==> config.mk <==
export PLATFORM = asap7
export DESIGN_NAME = fir_coeff_loader
export DESIGN_NICKNAME = d
export VERILOG_FILES = /design/src/rtl/fir_coeff_loader.sv
export SDC_FILE = /design/constraint.sdc
export NUM_CORES = 1
export LEC_CHECK = 0
export BUFFER_PORTS_ARGS = -buffer_cell BUFx4_ASAP7_75t_R
export CAP_MARGIN = 30
export CELL_PAD_IN_SITES_DETAIL_PLACEMENT = 1
export CELL_PAD_IN_SITES_GLOBAL_PLACEMENT = 1
export CORE_MARGIN = 1
export CORE_UTILIZATION = 43
export CORNER = BC
export DETAILED_ROUTE_END_ITERATION = 6
export HOLD_SLACK_MARGIN = 3.0
export PLACE_DENSITY_LB_ADDON = 0.1
export SETUP_SLACK_MARGIN = 15.0
export SLEW_MARGIN = 40
export SYNTH_ARGS = -nofsm -noshare
export SYNTH_HDL_FRONTEND = slang
export SYNTH_SLANG_ARGS = --single-unit
==> constraint.sdc <==
# times in ps, capacitances in fF
create_clock -name iClk_12M -period 260 [get_ports iClk_12M]
set_input_delay 39 -clock iClk_12M [delete_from_list [all_inputs] [get_ports iClk_12M]]
set_output_delay 39 -clock iClk_12M [all_outputs]
set_load 10 [all_outputs]
==> src/rtl/fir_coeff_loader.sv <==
// Coefficient loader for the transposed FIR: takes host coefficients over valid/ready,
// starts on a sample strobe, and writes every RAM slot, padding unused taps with zero.
module fir_coeff_loader #(
  parameter int P_NUM_SLOT   = 40,
  parameter int P_BANK_DEPTH = 10
) (
  input  logic        iClk_12M,
  input  logic        iRsn,
  input  logic        iEnSample_300k,
  input  logic        iLoadReq,
  input  logic [5:0]  iNumTaps,
  input  logic        iCoeffValid,
  input  logic [15:0] iCoeffData,
  output logic        oCoeffReady,
  output logic        oBusy,
  output logic        oLoadDone,
  output logic        oCoeffiUpdateFlag,
  output logic        oCsnRam,
  output logic        oWrnRam,
  output logic [3:0]  oAddrRam,
  output logic [15:0] oWrDtRam,
  output logic [5:0]  oNumOfCoeff
);

  localparam logic [5:0] NUM_SLOT  = 6'(P_NUM_SLOT);
  localparam logic [3:0] LAST_BANK = 4'(P_BANK_DEPTH - 1);

  typedef enum logic [1:0] {
    IDLE,
    WAIT_SMP,
    LOAD,
    DONE
  } state_t;

  state_t      state_reg, state_next;
  logic [5:0]  cnt_reg, cnt_next;
  logic [5:0]  num_reg, num_next;
  // Bank offset kept alongside cnt so the address needs no divider.
  logic [3:0]  bank_reg, bank_next;
  logic        busy_reg, busy_next;
  logic        done_reg, done_next;
  logic        flag_reg, flag_next;
  logic        csn_reg, csn_next;
  logic        wrn_reg, wrn_next;
  logic [3:0]  addr_reg, addr_next;
  logic [15:0] data_reg, data_next;
  logic [5:0]  idx_reg, idx_next;

  logic        host_phase;
  logic        write_en;
  logic [15:0] write_data;

  assign host_phase  = (state_reg == LOAD) && (cnt_reg < num_reg);
  assign oCoeffReady = host_phase;

  always_comb begin
    state_next = state_reg;
    cnt_next   = cnt_reg;
    num_next   = num_reg;
    bank_next  = bank_reg;
    busy_next  = busy_reg;
    done_next  = done_reg;
    flag_next  = flag_reg;
    csn_next   = csn_reg;
    wrn_next   = wrn_reg;
    addr_next  = addr_reg;
    data_next  = data_reg;
    idx_next   = idx_reg;
    write_en   = 1'b0;
    write_data = 16'd0;

    case (state_reg)
      IDLE: begin
        if (iLoadReq) begin
          num_next   = (iNumTaps > NUM_SLOT) ? NUM_SLOT : iNumTaps;
          busy_next  = 1'b1;
          state_next = WAIT_SMP;
        end
      end

      WAIT_SMP: begin
        if (iEnSample_300k) begin
          flag_next  = 1'b1;
          csn_next   = 1'b0;
          wrn_next   = 1'b1;
          cnt_next   = 6'd0;
          bank_next  = 4'd0;
          state_next = LOAD;
        end
      end

      LOAD: begin
        wrn_next = 1'b1;
        if (host_phase) begin
          if (iCoeffValid) begin
            write_en   = 1'b1;
            write_data = iCoeffData;
          end
        end else if (cnt_reg < NUM_SLOT) begin
          write_en   = 1'b1;
          write_data = 16'd0;
        end else begin
          flag_next  = 1'b0;
          csn_next   = 1'b1;
          done_next  = 1'b1;
          state_next = DONE;
        end

        if (write_en) begin
          wrn_next  = 1'b0;
          data_next = write_data;
          idx_next  = cnt_reg;
          addr_next = bank_reg + 4'd1;
          cnt_next  = cnt_reg + 6'd1;
          bank_next = (bank_reg == LAST_BANK) ? 4'd0 : bank_reg + 4'd1;
        end
      end

      DONE: begin
        done_next  = 1'b0;
        busy_next  = 1'b0;
        state_next = IDLE;
      end

      default: begin
        state_next = IDLE;
      end
    endcase
  end

  always_ff @(posedge iClk_12M) begin
    if (!iRsn) begin
      state_reg <= IDLE;
      cnt_reg   <= 6'd0;
      num_reg   <= 6'd0;
      bank_reg  <= 4'd0;
      busy_reg  <= 1'b0;
      done_reg  <= 1'b0;
      flag_reg  <= 1'b0;
      csn_reg   <= 1'b1;
      wrn_reg   <= 1'b1;
      addr_reg  <= 4'd0;
      data_reg  <= 16'd0;
      idx_reg   <= 6'd0;
    end else begin
      state_reg <= state_next;
      cnt_reg   <= cnt_next;
      num_reg   <= num_next;
      bank_reg  <= bank_next;
      busy_reg  <= busy_next;
      done_reg  <= done_next;
      flag_reg  <= flag_next;
      csn_reg   <= csn_next;
      wrn_reg   <= wrn_next;
      addr_reg  <= addr_next;
      data_reg  <= data_next;
      idx_reg   <= idx_next;
    end
  end

  assign oBusy             = busy_reg;
  assign oLoadDone         = done_reg;
  assign oCoeffiUpdateFlag = flag_reg;
  assign oCsnRam           = csn_reg;
  assign oWrnRam           = wrn_reg;
  assign oAddrRam          = addr_reg;
  assign oWrDtRam          = data_reg;
  assign oNumOfCoeff       = idx_reg;

endmodule

== After elaboration in Yosys (flattened, before gate mapping) ==
Cells that the tools add are included.

* Register bits: 49
* Input bits: 27
* Output and inout port bits: 32
* Word-level logic and storage cells: 71

* Add/subtract/negate cells: 2
* Order comparisons: 3
* Equality and inequality tests: 9
* Multiplexer cells: 32
* Reduce and logical (&&, ||, !) cells: 13

{| class="wikitable"
|+ Operator list
! kind !! number
|-
| 16-bit two-way mux || 2
|-
| 6-bit two-way mux || 3
|-
| 1-bit two-way mux || 12
|-
| 4-bit two-way mux || 3
|-
| 6-bit one-hot mux with 2 select lines || 1
|-
| 1-bit one-hot mux with 2 select lines || 5
|-
| 2-bit two-way mux || 4
|-
| 2-bit != test, second input constant || 4
|-
| 2-bit one-hot mux with 4 select lines || 1
|-
| 4-bit one-hot mux with 2 select lines || 1
|-
| 2-bit AND reduction || 4
|-
| 4-bit AND reduction || 2
|-
| 6-bit by 1-bit adder with 6-bit output, second input constant || 1
|-
| 6-bit greater-than comparator, second input constant || 1
|-
| 6-bit < comparator || 1
|-
| 6-bit < comparator, second input constant || 1
|-
| 3-bit AND reduction || 2
|-
| 2-bit nonzero test || 3
|-
| 4-bit by 1-bit adder with 4-bit output, second input constant || 1
|-
| 2-bit equality test, second input constant || 2
|-
| 4-bit equality test, second input constant || 1
|-
| 2-bit by 1-bit equality test with 1-bit output, second input constant || 1
|-
| 2-bit logical NOT || 1
|-
| 2-bit by 1-bit != test with 1-bit output, second input constant || 1
|-
| 1-bit logical AND || 1
|}

== Depth between registers and ports, before layout ==
Gate-level depths: netlist of the first run.

* Word-level depth: 6
* Gate-level depth with buffers: 10
* Depth with buffers taken out: 8

== Worst setup path before layout of the first run ==
No wires, ideal clock.

* Path kind: flip-flop to flip-flop
* From: reg state_reg[1]
* To: reg addr_reg[1] (netlist: oAddrRam[1])
* Arrival: 225.9 ps
* Data required time: 244.7 ps
* Path slack: 18.8 ps
* Stages on the path, launching flop included: 10
* Buffers on the path: 2
* Path through: DFFHQNx1 -> INVx1 -> AND2x2 -> OA21x2 -> OA211x2 -> BUFx6f -> AO21x2 -> BUFx12f -> NAND2x1 -> OA211x2

* Longest elaborated chain between the ends: 5

{| class="wikitable"
|+ RTL lines
! item !! line !! RTL
|-
| from (decl) || 35 || <nowiki>state_t state_reg, state_next;</nowiki>
|-
| from (signal assigned) || 146 || <nowiki>state_reg <= state_next;</nowiki>
|-
| 2-bit equality test * || 53, 72 ||
|-
| 1-bit logical AND || 53 || <nowiki>assign host_phase = (state_reg == LOAD) && (cnt_reg < num_reg);</nowiki>
|-
| 1-bit two-way mux || 94 || <nowiki>if (host_phase) begin</nowiki>
|-
| 1-bit two-way mux || 72 || <nowiki>case (state_reg)</nowiki>
|-
| 2-bit AND reduction (no line) * || n/a ||
|-
| to (signal assigned) || 155 || <nowiki>addr_reg <= addr_next;</nowiki>
|-
| to (decl) || 45 || <nowiki>logic [3:0] addr_reg, addr_next;</nowiki>
|}

Every way passes the cells marked *; elsewhere a longest branch is shown, timed or not. The select of a mux whose other input is x is not followed.
A chain may end at the register's enable or synchronous reset.

== Final worst setup path of the first run ==
* From: reg num_reg[4]
* To: reg data_reg[12] (netlist: oWrDtRam[12])

* Longest elaborated chain between the ends: 5
* Elaborated cells on any way between the ends: 6
* Classes of those cells: 1 x order compare; 3 x mux; 2 x reduce/logical

{| class="wikitable"
|+ RTL lines
! item !! line !! RTL
|-
| from (decl) || 37 || <nowiki>logic [5:0] num_reg, num_next;</nowiki>
|-
| from (signal assigned) || 148 || <nowiki>num_reg <= num_next;</nowiki>
|-
| 6-bit < comparator * || 53 ||
|-
| 1-bit logical AND * || 53 ||
|-
| 1-bit two-way mux || 94 ||
|-
| 1-bit two-way mux || 72 ||
|-
| 2-bit AND reduction (no line) || n/a ||
|-
| to (signal assigned) || 156 || <nowiki>data_reg <= data_next;</nowiki>
|-
| to (decl) || 46 || <nowiki>logic [15:0] data_reg, data_next;</nowiki>
|}

Marked as above.

==> qor.yml, run 1 <==
sta:
  skew_ps: 3.65
  fmax_mhz: 4200
  setup_viol: 0
  fin_setup_tns_ps: 0
  max_slew_margin_pct: 81.8
  worst_slew_pin_slew_ps: 58.3
  maxSlewViolCount: 0
  hold_viol: 0
  rsz0062_at_grt: "no"
  hold_slack_ps: 18.6
  fin_crit_sh_pct: 91.6
  period_minus_slack_ps: 238
  worst_slack_ps: 21.7
floorplan:
  coreArea_sq_um: 81.8
  die-width_microns: 11.2
  fp.dieArea_sq_um: 126
  initial_core_util_pct: 44.6
  rows: 33
  ioPinCount: 59
  die_y_microns: 11.2
cts:
  holdBufCountCts: 0
  numCtsBuffers: 5
  clk_latency_ps: 42
  cts_buffer_depth: 2
  tritoncts: "done"
  path_clk_slew_ps: 33
  cts_root_buf: "BUFx2"
  clock-sinks: 49
  h-tree-depth: 2
placement:
  pre_cts_slack_ps: 22.7
  io_buffers: 58
  finalWeightedCongestion: 0.500
  place_inst: 411
  dp_hpwl_microns: 521
final_layout:
  area_delta_synth_final_pct: 23.0
  layout.nets: 382
  largest_register_ff_count: 16
  final_common_cell: "BUFx4"
  final_cell_mix: "57 x BUFx4, 53 x INVx1, 47 x DFFHQNx1, 32 x OA21x2, 28 x NAND2x1"
  drive_above_1_share_pct: 44.1
  diodes: 0
  fin_cells: 422
drt:
  antenna_left: 0
  dr.pass1.iters: 3
  top_layer: "M5"
  routed_wl_microns: 694
  wl_per_cell_microns: 1.64
  viasPerCell: 5.98
  num_vias: 2525
  dr_wl_m4_microns: 43
  drc: 0
  first_iter_violations: 32
  m3_length_microns: 325
  wl_m2_microns: 302
pwr:
  leakage_nw: 30.8
  peakVddDrop_mv: 4.93
  power_density_nw_per_um2: 15000
  finalPower_mw: 0.671
logic_synthesis:
  synth_top_area_cell: "DFFHQNx1"
  ys_ff_latch: 49
  syn_inst: 294
  synth.area.top_cells: "DFFHQNx1 39%, OA21x2 9.0%, NAND2x1 6.7%"
  async_reset_ff_share_pct: 0
  syn_nets: 321
  ys_warn_count: 1
  synth_cell_type_count: 29
  synthFlopType: "DFFHQNx1"
  synth_area_sq_um: 36.5
  yosysSeqAreaShare_pct: 39.2
  synth_top_area_share_pct: 39.2
  postSynthAreaPerCell_sq_um: 0.124
worst_setup_path:
  endpoint_kind: "flop"
  reg2reg_depth: 8
  cp-start-kind: "flop"
  critPathRequiredTime_ps: 294
  crit_type: "flop to flop"
  r2r_end: "oWrDtRam[12]"
  startpoint: "num_reg[4]"
  path_max_fanout: 19
  ff2ff_setup_slack_ps: 22
  worstPathArrival_ps: 272
  r2r_start: "num_reg[4]"
outcome:
  status: "complete, no violations"
min_path:
  hold_class: "primary input to flop"
  min_from: "iEnSample_300k"
  holdPathStages: 3
  min_to: "oCoeffiUpdateFlag"
global_routing:
  track_usage_pct: 6.96
  grt_pass1_vias: 2514
  grt_pass1_wl_mm: 1.15
  grt_max_degree: 35
  grt-ovfl-total: 0
flow_run:
  drv_cap: 0
==> cells by family after synthesis <==
group,after synthesis,share of synthesized area [%]
and+or+nand+nor,88,23.0
AOI/OAI and AO/OA,82,24.8
buffers and inverters,72,11.6
DFF,49,39.2
xor gates and xnor gates,3,1.36
==> worst max-delay path, stage by stage, from the launching register on <==
cell	delay, ps
DFFHQNx1	50
XOR2x1	21
AO221x1	22
AO21x2	21
OA211x2	24
AO21x2	32
BUFx6f	26
OA21x2	23
NOR2x2	7
==> power by group <==
group,total (mW),leakage (nW),internal [mW],switching [mW]
logic,0.170,22.0,0.0741,0.0962
clock network,0.186,0.810,0.0892,0.0968
registers,0.315,8.06,0.306,0.00888
==> stage by stage <==
| step | utilization, % | cell area (sq um) |
|---|---|---|
| 2_1_floorplan | - | 36.5 |
| 3_3_place_gp | 53.2 | 43.5 |
| 3_5_place_dp | 53.2 | 43.5 |
| 4_1_cts | 54.6 | 44.7 |
| 5_1_grt | 54.8 | 44.8 |
| 6_report | 54.8 | 44.8 |
==> Yosys cell counts, drive strengths merged, types with 4 or more instances <==
cell    instances
AND2            8
AND3           14
AO21           16
AO221           4
AOI21           4
BUF            18
DFFHQN         49
INV            54
NAND2          28
NOR2           23
OA21           32
OA211          14
OR2             4
OR3             8
==> how the worst max path moves through the flow <==
stage                     depth (start not counted)  slack [ps]            to
after floorplan                                   9          19   oAddrRam[1]
after global placement                            8          24  oWrDtRam[14]
after detailed placement                          8          23   oWrDtRam[9]
after CTS                                         6          18   oCoeffReady
after global routing                              6          16   oCoeffReady
final                                             8          22  oWrDtRam[12]
==> cell type report <==
| cell class | count | area, sq um |
|---|---|---|
| fillers | 593 | 36.9 |
| multi-input cells | 173 | 17.9 |
| flip-flops and latches | 49 | 14.3 |
| repair buffers | 72 | 7.30 |
| inverters | 54 | 2.38 |
| well taps | 66 | 1.92 |
| clock buffers | 7 | 0.919 |
| clock inverters | 1 | 0.0729 |
==> timing repair <==
| item | in CTS | in global routing |
|---|---|---|
| endpoints found under the setup margin | 1 | 1 |
| setup buffers | 1 | 2 |
| resized for setup | 4 | 1 |
| pin swaps | 0 | 1 |
==> routing by layer <==
metal / vias to the layer above / track usage [%]
M1: 1076 / -
M4: 30 / 2.73
M6: 0 / 0
M3: 80 / 13.8
M2: 1339 / 15.5
M7: - / 0
M5: 0 / 1.89
Power figures use the tool's default switching activity.
==> run 2, diff against run 1 <==
ABC_AREA = 1   (was unset)
CORE_UTILIZATION = 32   (was 43)
==> run 2 against run 1 <==
Power up 66%. Sequential share of layout area down 3.4 points. Setup slack better by 5.1 ps. Sequential power up 26%. Sequential cell count unchanged. Clock skew down 0.57 ps. Critical path type is now flop to output pin.
==> qor.yml, run 2 <==
drt:
  antenna_left: 0  # unchanged
  wl_per_cell_microns: 1.59  # -3.6%
  first_iter_violations: 47  # +47%
  dr_wl_m4_microns: 44  # +2.3%
  m3_length_microns: 363  # +12%
  wl_m2_microns: 327  # +8.3%
  dr.pass1.iters: 3  # unchanged
  drc: 0  # unchanged
  num_vias: 2673  # +5.9%
  routed_wl_microns: 777  # +12%
  viasPerCell: 5.46  # -8.8%
final_layout:
  diodes: 0  # unchanged
  final_common_cell: "NAND2x1"
  area_delta_synth_final_pct: 23.3
  drive_above_1_share_pct: 30.6  # -13 points
  layout.nets: 434  # +14%
  final_cell_mix: "67 x NAND2x1, 62 x BUFx4, 57 x INVx1, 45 x DFFHQNx1, 38 x NOR2x1"
  largest_register_ff_count: 16  # unchanged
logic_synthesis:
  synth_cell_type_count: 29  # unchanged
  yosysSeqAreaShare_pct: 35.1  # -4.1 points
  synth_top_area_share_pct: 35.1  # -4.1 points
  synth.area.top_cells: "DFFHQNx1 35%, NAND2x1 14%, AOI21x1 9.2%"
  ys_ff_latch: 49  # unchanged
  async_reset_ff_share_pct: 0  # unchanged
  synthFlopType: "DFFHQNx1"
  synth_area_sq_um: 40.8  # +12%
  postSynthAreaPerCell_sq_um: 0.121  # -2.8%
  synth.most_common_cell: "NAND2x1"
  syn_nets: 365  # +14%
  syn_inst: 338  # +15%
  ys_warn_count: 1  # unchanged
  synth_top_area_cell: "DFFHQNx1"
  ys_top_cells_by_count: "67 x NAND2x1, 58 x INVx1, 49 x DFFHQNx1"
sta:
  maxSlewViolCount: 0  # unchanged
  fin_setup_tns_ps: 0  # unchanged
  setup_viol: 0  # unchanged
  fmax_mhz: 4290  # +2.2%
  fin_crit_sh_pct: 89.7  # -1.9 points
  worst_slack_ps: 26.8  # +5.05 ps
  worst_slew_pin_slew_ps: 95.2  # +37.0 ps
  period_minus_slack_ps: 233  # -5.05 ps
  max_slew_margin_pct: 70.2  # -12 points
  rsz0062_at_grt: "no"
  hold_viol: 0  # unchanged
  skew_ps: 3.08  # -0.566 ps
global_routing:
  grt_max_degree: 22  # -37%
  grt_pass1_vias: 2827  # +12%
  grt-ovfl-total: 0  # unchanged
  track_usage_pct: 5.77  # -1.2 points
  grt_pass1_wl_mm: 1.30  # +13%
floorplan:
  coreArea_sq_um: 124  # +52%
  fp.dieArea_sq_um: 176  # +41%
  ioPinCount: 59  # unchanged
  die-width_microns: 13.3  # +19%
  rows: 41  # +24%
  initial_core_util_pct: 32.8  # -12 points
  die_y_microns: 13.3  # +19%
pwr:
  peakVddDrop_mv: 6.88  # +39%
  power_density_nw_per_um2: 22200  # +48%
  leakage_nw: 33.1  # +7.5%
worst_setup_path:
  endpoint_kind: "output pin"
  worstPathArrival_ps: 194  # -78 ps
  path_max_fanout: 4  # -15
  cp-start-kind: "flop"
  crit_type: "flop to output pin"
  critPathRequiredTime_ps: 221  # -73 ps
cts:
  h-tree-depth: 2  # unchanged
  clk_latency_ps: 46  # +3 ps
  cts_buffer_depth: 2  # unchanged
  holdBufCountCts: 0  # unchanged
  clock-sinks: 49  # unchanged
  cts_root_buf: "BUFx4"
  path_clk_slew_ps: 23  # -10 ps
  tritoncts: "done"
  numCtsBuffers: 5  # unchanged
placement:
  pre_cts_slack_ps: 21.8  # -0.933 ps
  io_buffers: 58  # unchanged
  finalWeightedCongestion: 0.526  # +5.2%
  dp_hpwl_microns: 604  # +16%
outcome:
  status: "complete, no violations"
flow_run:
  drv_cap: 0  # unchanged
min_path:
  hold_class: "primary input to flop"
==> run 2: cell count changes after synthesis, moves of 6 or more <==
cell and delta:
OR3x1 -8, BUFx2 -6, OAI21x1 +13, AOI21x1 +28, NAND2x1 +39, NOR2x1 +25, NOR2x2 -8, AND3x1 -6
OA211x2 -9, OA21x2 -29
==> run 2: cell type report <==
class	instances	area, sq um
fillers	825	74.1
multi-input cells	213	22.2
flip-flops and latches	49	14.3
repair buffers	77	7.77
inverters	61	2.74
well taps	82	2.39
clock buffers	6	0.627
clock inverters	2	0.219
==> run 2: layer usage <==
layer  part of all wire (%)  GRT usage, %  vias up
M7                        0             0        -
M6                        0             0        0
M5                      5.1          2.44        0
M4                      5.7          2.48       41
M3                       47          10.9       84
M2                       42          12.7     1383
M1                        -             -     1165
==> run 2: kinds of logic (layout without fill, tap and decap cells) <==
family / count (synthesis) / after routing / synth area share (%)
flops: 49 / 49 / 35.1
xor+xnor: 8 / 8 / 3.22
simple gates: 134 / 134 / 31.5
buf+inv: 76 / 146 / 10.6
compound gates: 71 / 71 / 19.7
==> run 2: worst paths after layout <==
kind	cells past startpoint	slack [ps]	endpoint	from
worst max-delay path	7	27	oCoeffReady	cnt_reg[3]
worst min-delay path	3	13	oWrDtRam[6]	iCoeffData[6]
worst max register to register	8	29	cnt_reg[1]	cnt_reg[5]
worst min register to register	1	37	oAddrRam[3]	oAddrRam[3]
==> run 2: power breakdown <==
| group | switching, mW | leakage (nW) | internal (mW) | total (mW) |
|---|---|---|---|---|
| clock network | 0.105 | 0.647 | 0.0628 | 0.168 |
| registers | 0.0336 | 8.13 | 0.363 | 0.396 |
| logic | 0.338 | 24.3 | 0.213 | 0.550 |
==> run 2: what timing repair did <==
item | in CTS | in global routing
pin swaps | 0 | 2
setup buffers | 3 | 9
gates cloned | 0 | 0
resized for setup | 3 | 3
endpoints found under the setup margin | 1 | 1
==> run 2: worst max-delay path: stages (launching register included) <==
cell,delay (ps)
DFFHQNx2,55
INVx2,9
NAND2x1,8
NAND2x1,14
NAND2x1,10
OAI21x1,15
NOR2x1,13
BUFx4f,20
==> run 2: per-stage QoR <==
step | total power [mW] | cells | cell area, sq um | hold WS [ps] | utilization, %
6_report | 1.11 | 490 | 50.3 | 12.8 | 40.4
4_1_cts | 1.12 | 481 | 49.4 | 10.8 | 39.7
3_5_place_dp | 0.942 | 470 | 48.2 | 36.4 | 38.7
3_3_place_gp | 0.941 | 470 | 48.2 | 36.3 | 38.7
5_1_grt | 1.16 | 490 | 50.3 | 10.1 | 40.4
2_1_floorplan | 0.860 | 338 | 40.8 | 35.2 | -
==> run 3, diff against run 2 <==
REMOVE_ABC_BUFFERS = 1   (was unset)
==> run 3 against run 2 <==
Final cell count increased by 0.20%. First-iteration DRC count down 19%. Combinational power about the same. Wire length decreased by 1.8%. Critical path depth is the same. Sequential cell count unchanged. Power rose by 3.3%. Die area is the same. Highest routed layer unchanged.
==> qor.yml, run 3 (synthesis gave the netlist of run 2 again) <==
floorplan:
  fp.dieArea_sq_um: 176  # unchanged
  die_y_microns: 13.3  # unchanged
  die-width_microns: 13.3  # unchanged
  initial_core_util_pct: 32.8  # unchanged
  ioPinCount: 59  # unchanged
  coreArea_sq_um: 124  # unchanged
  rows: 41  # unchanged
sta:
  fin_setup_tns_ps: 0  # unchanged
  worst_slew_pin_slew_ps: 86.0  # -9.23 ps
  skew_ps: 3.62  # +0.534 ps
  setup_viol: 0  # unchanged
  rsz0062_at_grt: "no"
  max_slew_margin_pct: 73.1  # +2.9 points
  hold_viol: 0  # unchanged
  period_minus_slack_ps: 237  # +3.65 ps
  maxSlewViolCount: 0  # unchanged
  fmax_mhz: 4220  # -1.5%
  fin_crit_sh_pct: 91.1  # +1.4 points
worst_setup_path:
  cp-start-kind: "flop"
  path_max_fanout: 3  # -1
  crit_type: "flop to output pin"
  path_common_cell: "NOR2x1"
  critPathRequiredTime_ps: 221  # about the same
  critPathSlowestCell: "DFFHQNx2"
  crit_path_max_incr_delay_ps: 48  # -7 ps
  r2r_start: "cnt_reg[5]"
  worstPathArrival_ps: 198  # +4 ps
  endpoint_kind: "output pin"
  startpoint: "cnt_reg[2]"
  critical_path.cell_chain: "BUFx6f, NOR2x1, NOR2x1, NAND2x1, NOR3x1, NOR2x1, BUFx4f"
final_layout:
  final_common_cell: "NAND2x1"
  area_delta_synth_final_pct: 24.1
  layout.nets: 435  # +0.23%
  final_cell_mix: "67 x NAND2x1, 62 x BUFx4, 56 x INVx1, 45 x DFFHQNx1, 38 x NOR2x1"
  drive_above_1_share_pct: 31.1  # +0.41 points
  diodes: 0  # unchanged
  final_area_sq_um: 50.6  # +0.64%
  fin_cells: 491  # +0.20%
  fillers: 795  # -3.6%
  largest_register_ff_count: 16  # unchanged
global_routing:
  track_usage_pct: 5.53  # -0.24 points
  grt-ovfl-total: 0  # unchanged
  grt_pass1_vias: 2832  # +0.18%
  grt_pass1_wl_mm: 1.26  # -3.2%
  grt_max_degree: 22  # unchanged
drt:
  first_iter_violations: 38  # -19%
  num_vias: 2725  # +1.9%
  m3_length_microns: 368  # +1.4%
  antenna_left: 0  # unchanged
  drc: 0  # unchanged
  dr_wl_m4_microns: 37  # -16%
  routed_wl_microns: 763  # -1.8%
  wl_per_cell_microns: 1.55  # -2.0%
  wl_m2_microns: 313  # -4.3%
  viasPerCell: 5.55  # +1.7%
  dr.pass1.iters: 4  # +1
min_path:
  hold_class: "primary input to flop"
  min_from: "iCoeffData[3]"
cts:
  cts_root_buf: "BUFx4"
  path_clk_slew_ps: 23  # about the same
  numCtsBuffers: 5  # unchanged
  clock-sinks: 49  # unchanged
  clk_latency_ps: 46  # about the same
  h-tree-depth: 2  # unchanged
  tritoncts: "done"
  cts_buffer_depth: 2  # unchanged
pwr:
  peakVddDrop_mv: 9.10  # +32%
  leakage_nw: 33.5  # +1.2%
  power_density_nw_per_um2: 22800  # +2.6%
  finalPower_mw: 1.15  # +3.3%
placement:
  place_area_sq_um: 48.2  # +0.18%
  finalWeightedCongestion: 0.540  # +2.6%
  place_inst: 471  # +0.21%
  dp_hpwl_microns: 592  # -2.1%
  io_buffers: 58  # unchanged
outcome:
  status: "complete, no violations"
flow_run:
  drv_cap: 0  # unchanged
==> run 3: per-layer routing <==
layer	global-route usage, %	vias to the layer above	share of wire [%]
M1	-	1165	-
M2	11.4	1432	41
M3	10.8	82	48
M5	2.95	0	5.8
M4	2.13	46	4.8
M6	0	0	0
M7	0	-	0
==> run 3: worst paths after layout <==
path	end	slack [ps]	depth (start not counted)
hold / removal	oWrDtRam[3]	12	3
setup / recovery	oCoeffReady	23	7
setup reg to reg	bank_reg[2]	24	9
hold reg to reg	oAddrRam[3]	37	1
==> run 3: worst max-delay path: cells and delay by family (launching register included) <==
kind                   cells  cell delay [ps]
DFF                        1               48
and+or+nand+nor            5               65
buffers and inverters      2               38
==> run 3: report_power, final <==
group          switching (mW)  total [mW]  internal, mW  leakage [nW]
logic                   0.339       0.549         0.211          24.4
clock network           0.103       0.206         0.103         0.968
registers              0.0327       0.395         0.363          8.13
total                   0.475        1.15         0.676          33.5
==> run 3: final cells by class <==
| cell class | count | area [sq um] | area share [%] |
|---|---|---|---|
| clock inverters | 2 | 0.175 | 0.346 |
| multi-input cells | 213 | 22.2 | 43.8 |
| well taps | 82 | 2.39 | 4.73 |
| clock buffers | 6 | 0.948 | 1.87 |
| repair buffers | 78 | 7.80 | 15.4 |
| flip-flops and latches | 49 | 14.3 | 28.4 |
| inverters | 61 | 2.76 | 5.45 |
==> run 3: what timing repair did <==
action / in CTS / in global routing
gates resized for setup: 4 / 3
setup buffers: 10 / 2
hold buffers: 0 / 0
endpoints found under the hold margin: 0 / 0
pin swaps: 0 / 1
endpoints found under the setup margin: 1 / 1
==> run 3: per-stage QoR <==
stage	utilization (%)	hold WS, ps	worst slack (ps)
after floorplan	-	35.0	14.5
after global placement	38.8	36.1	22.8
after detailed placement	38.8	36.7	18.9
after CTS	40.5	11.1	19.3
after global routing	40.7	9.58	15.0
final	40.7	12.3	23.1
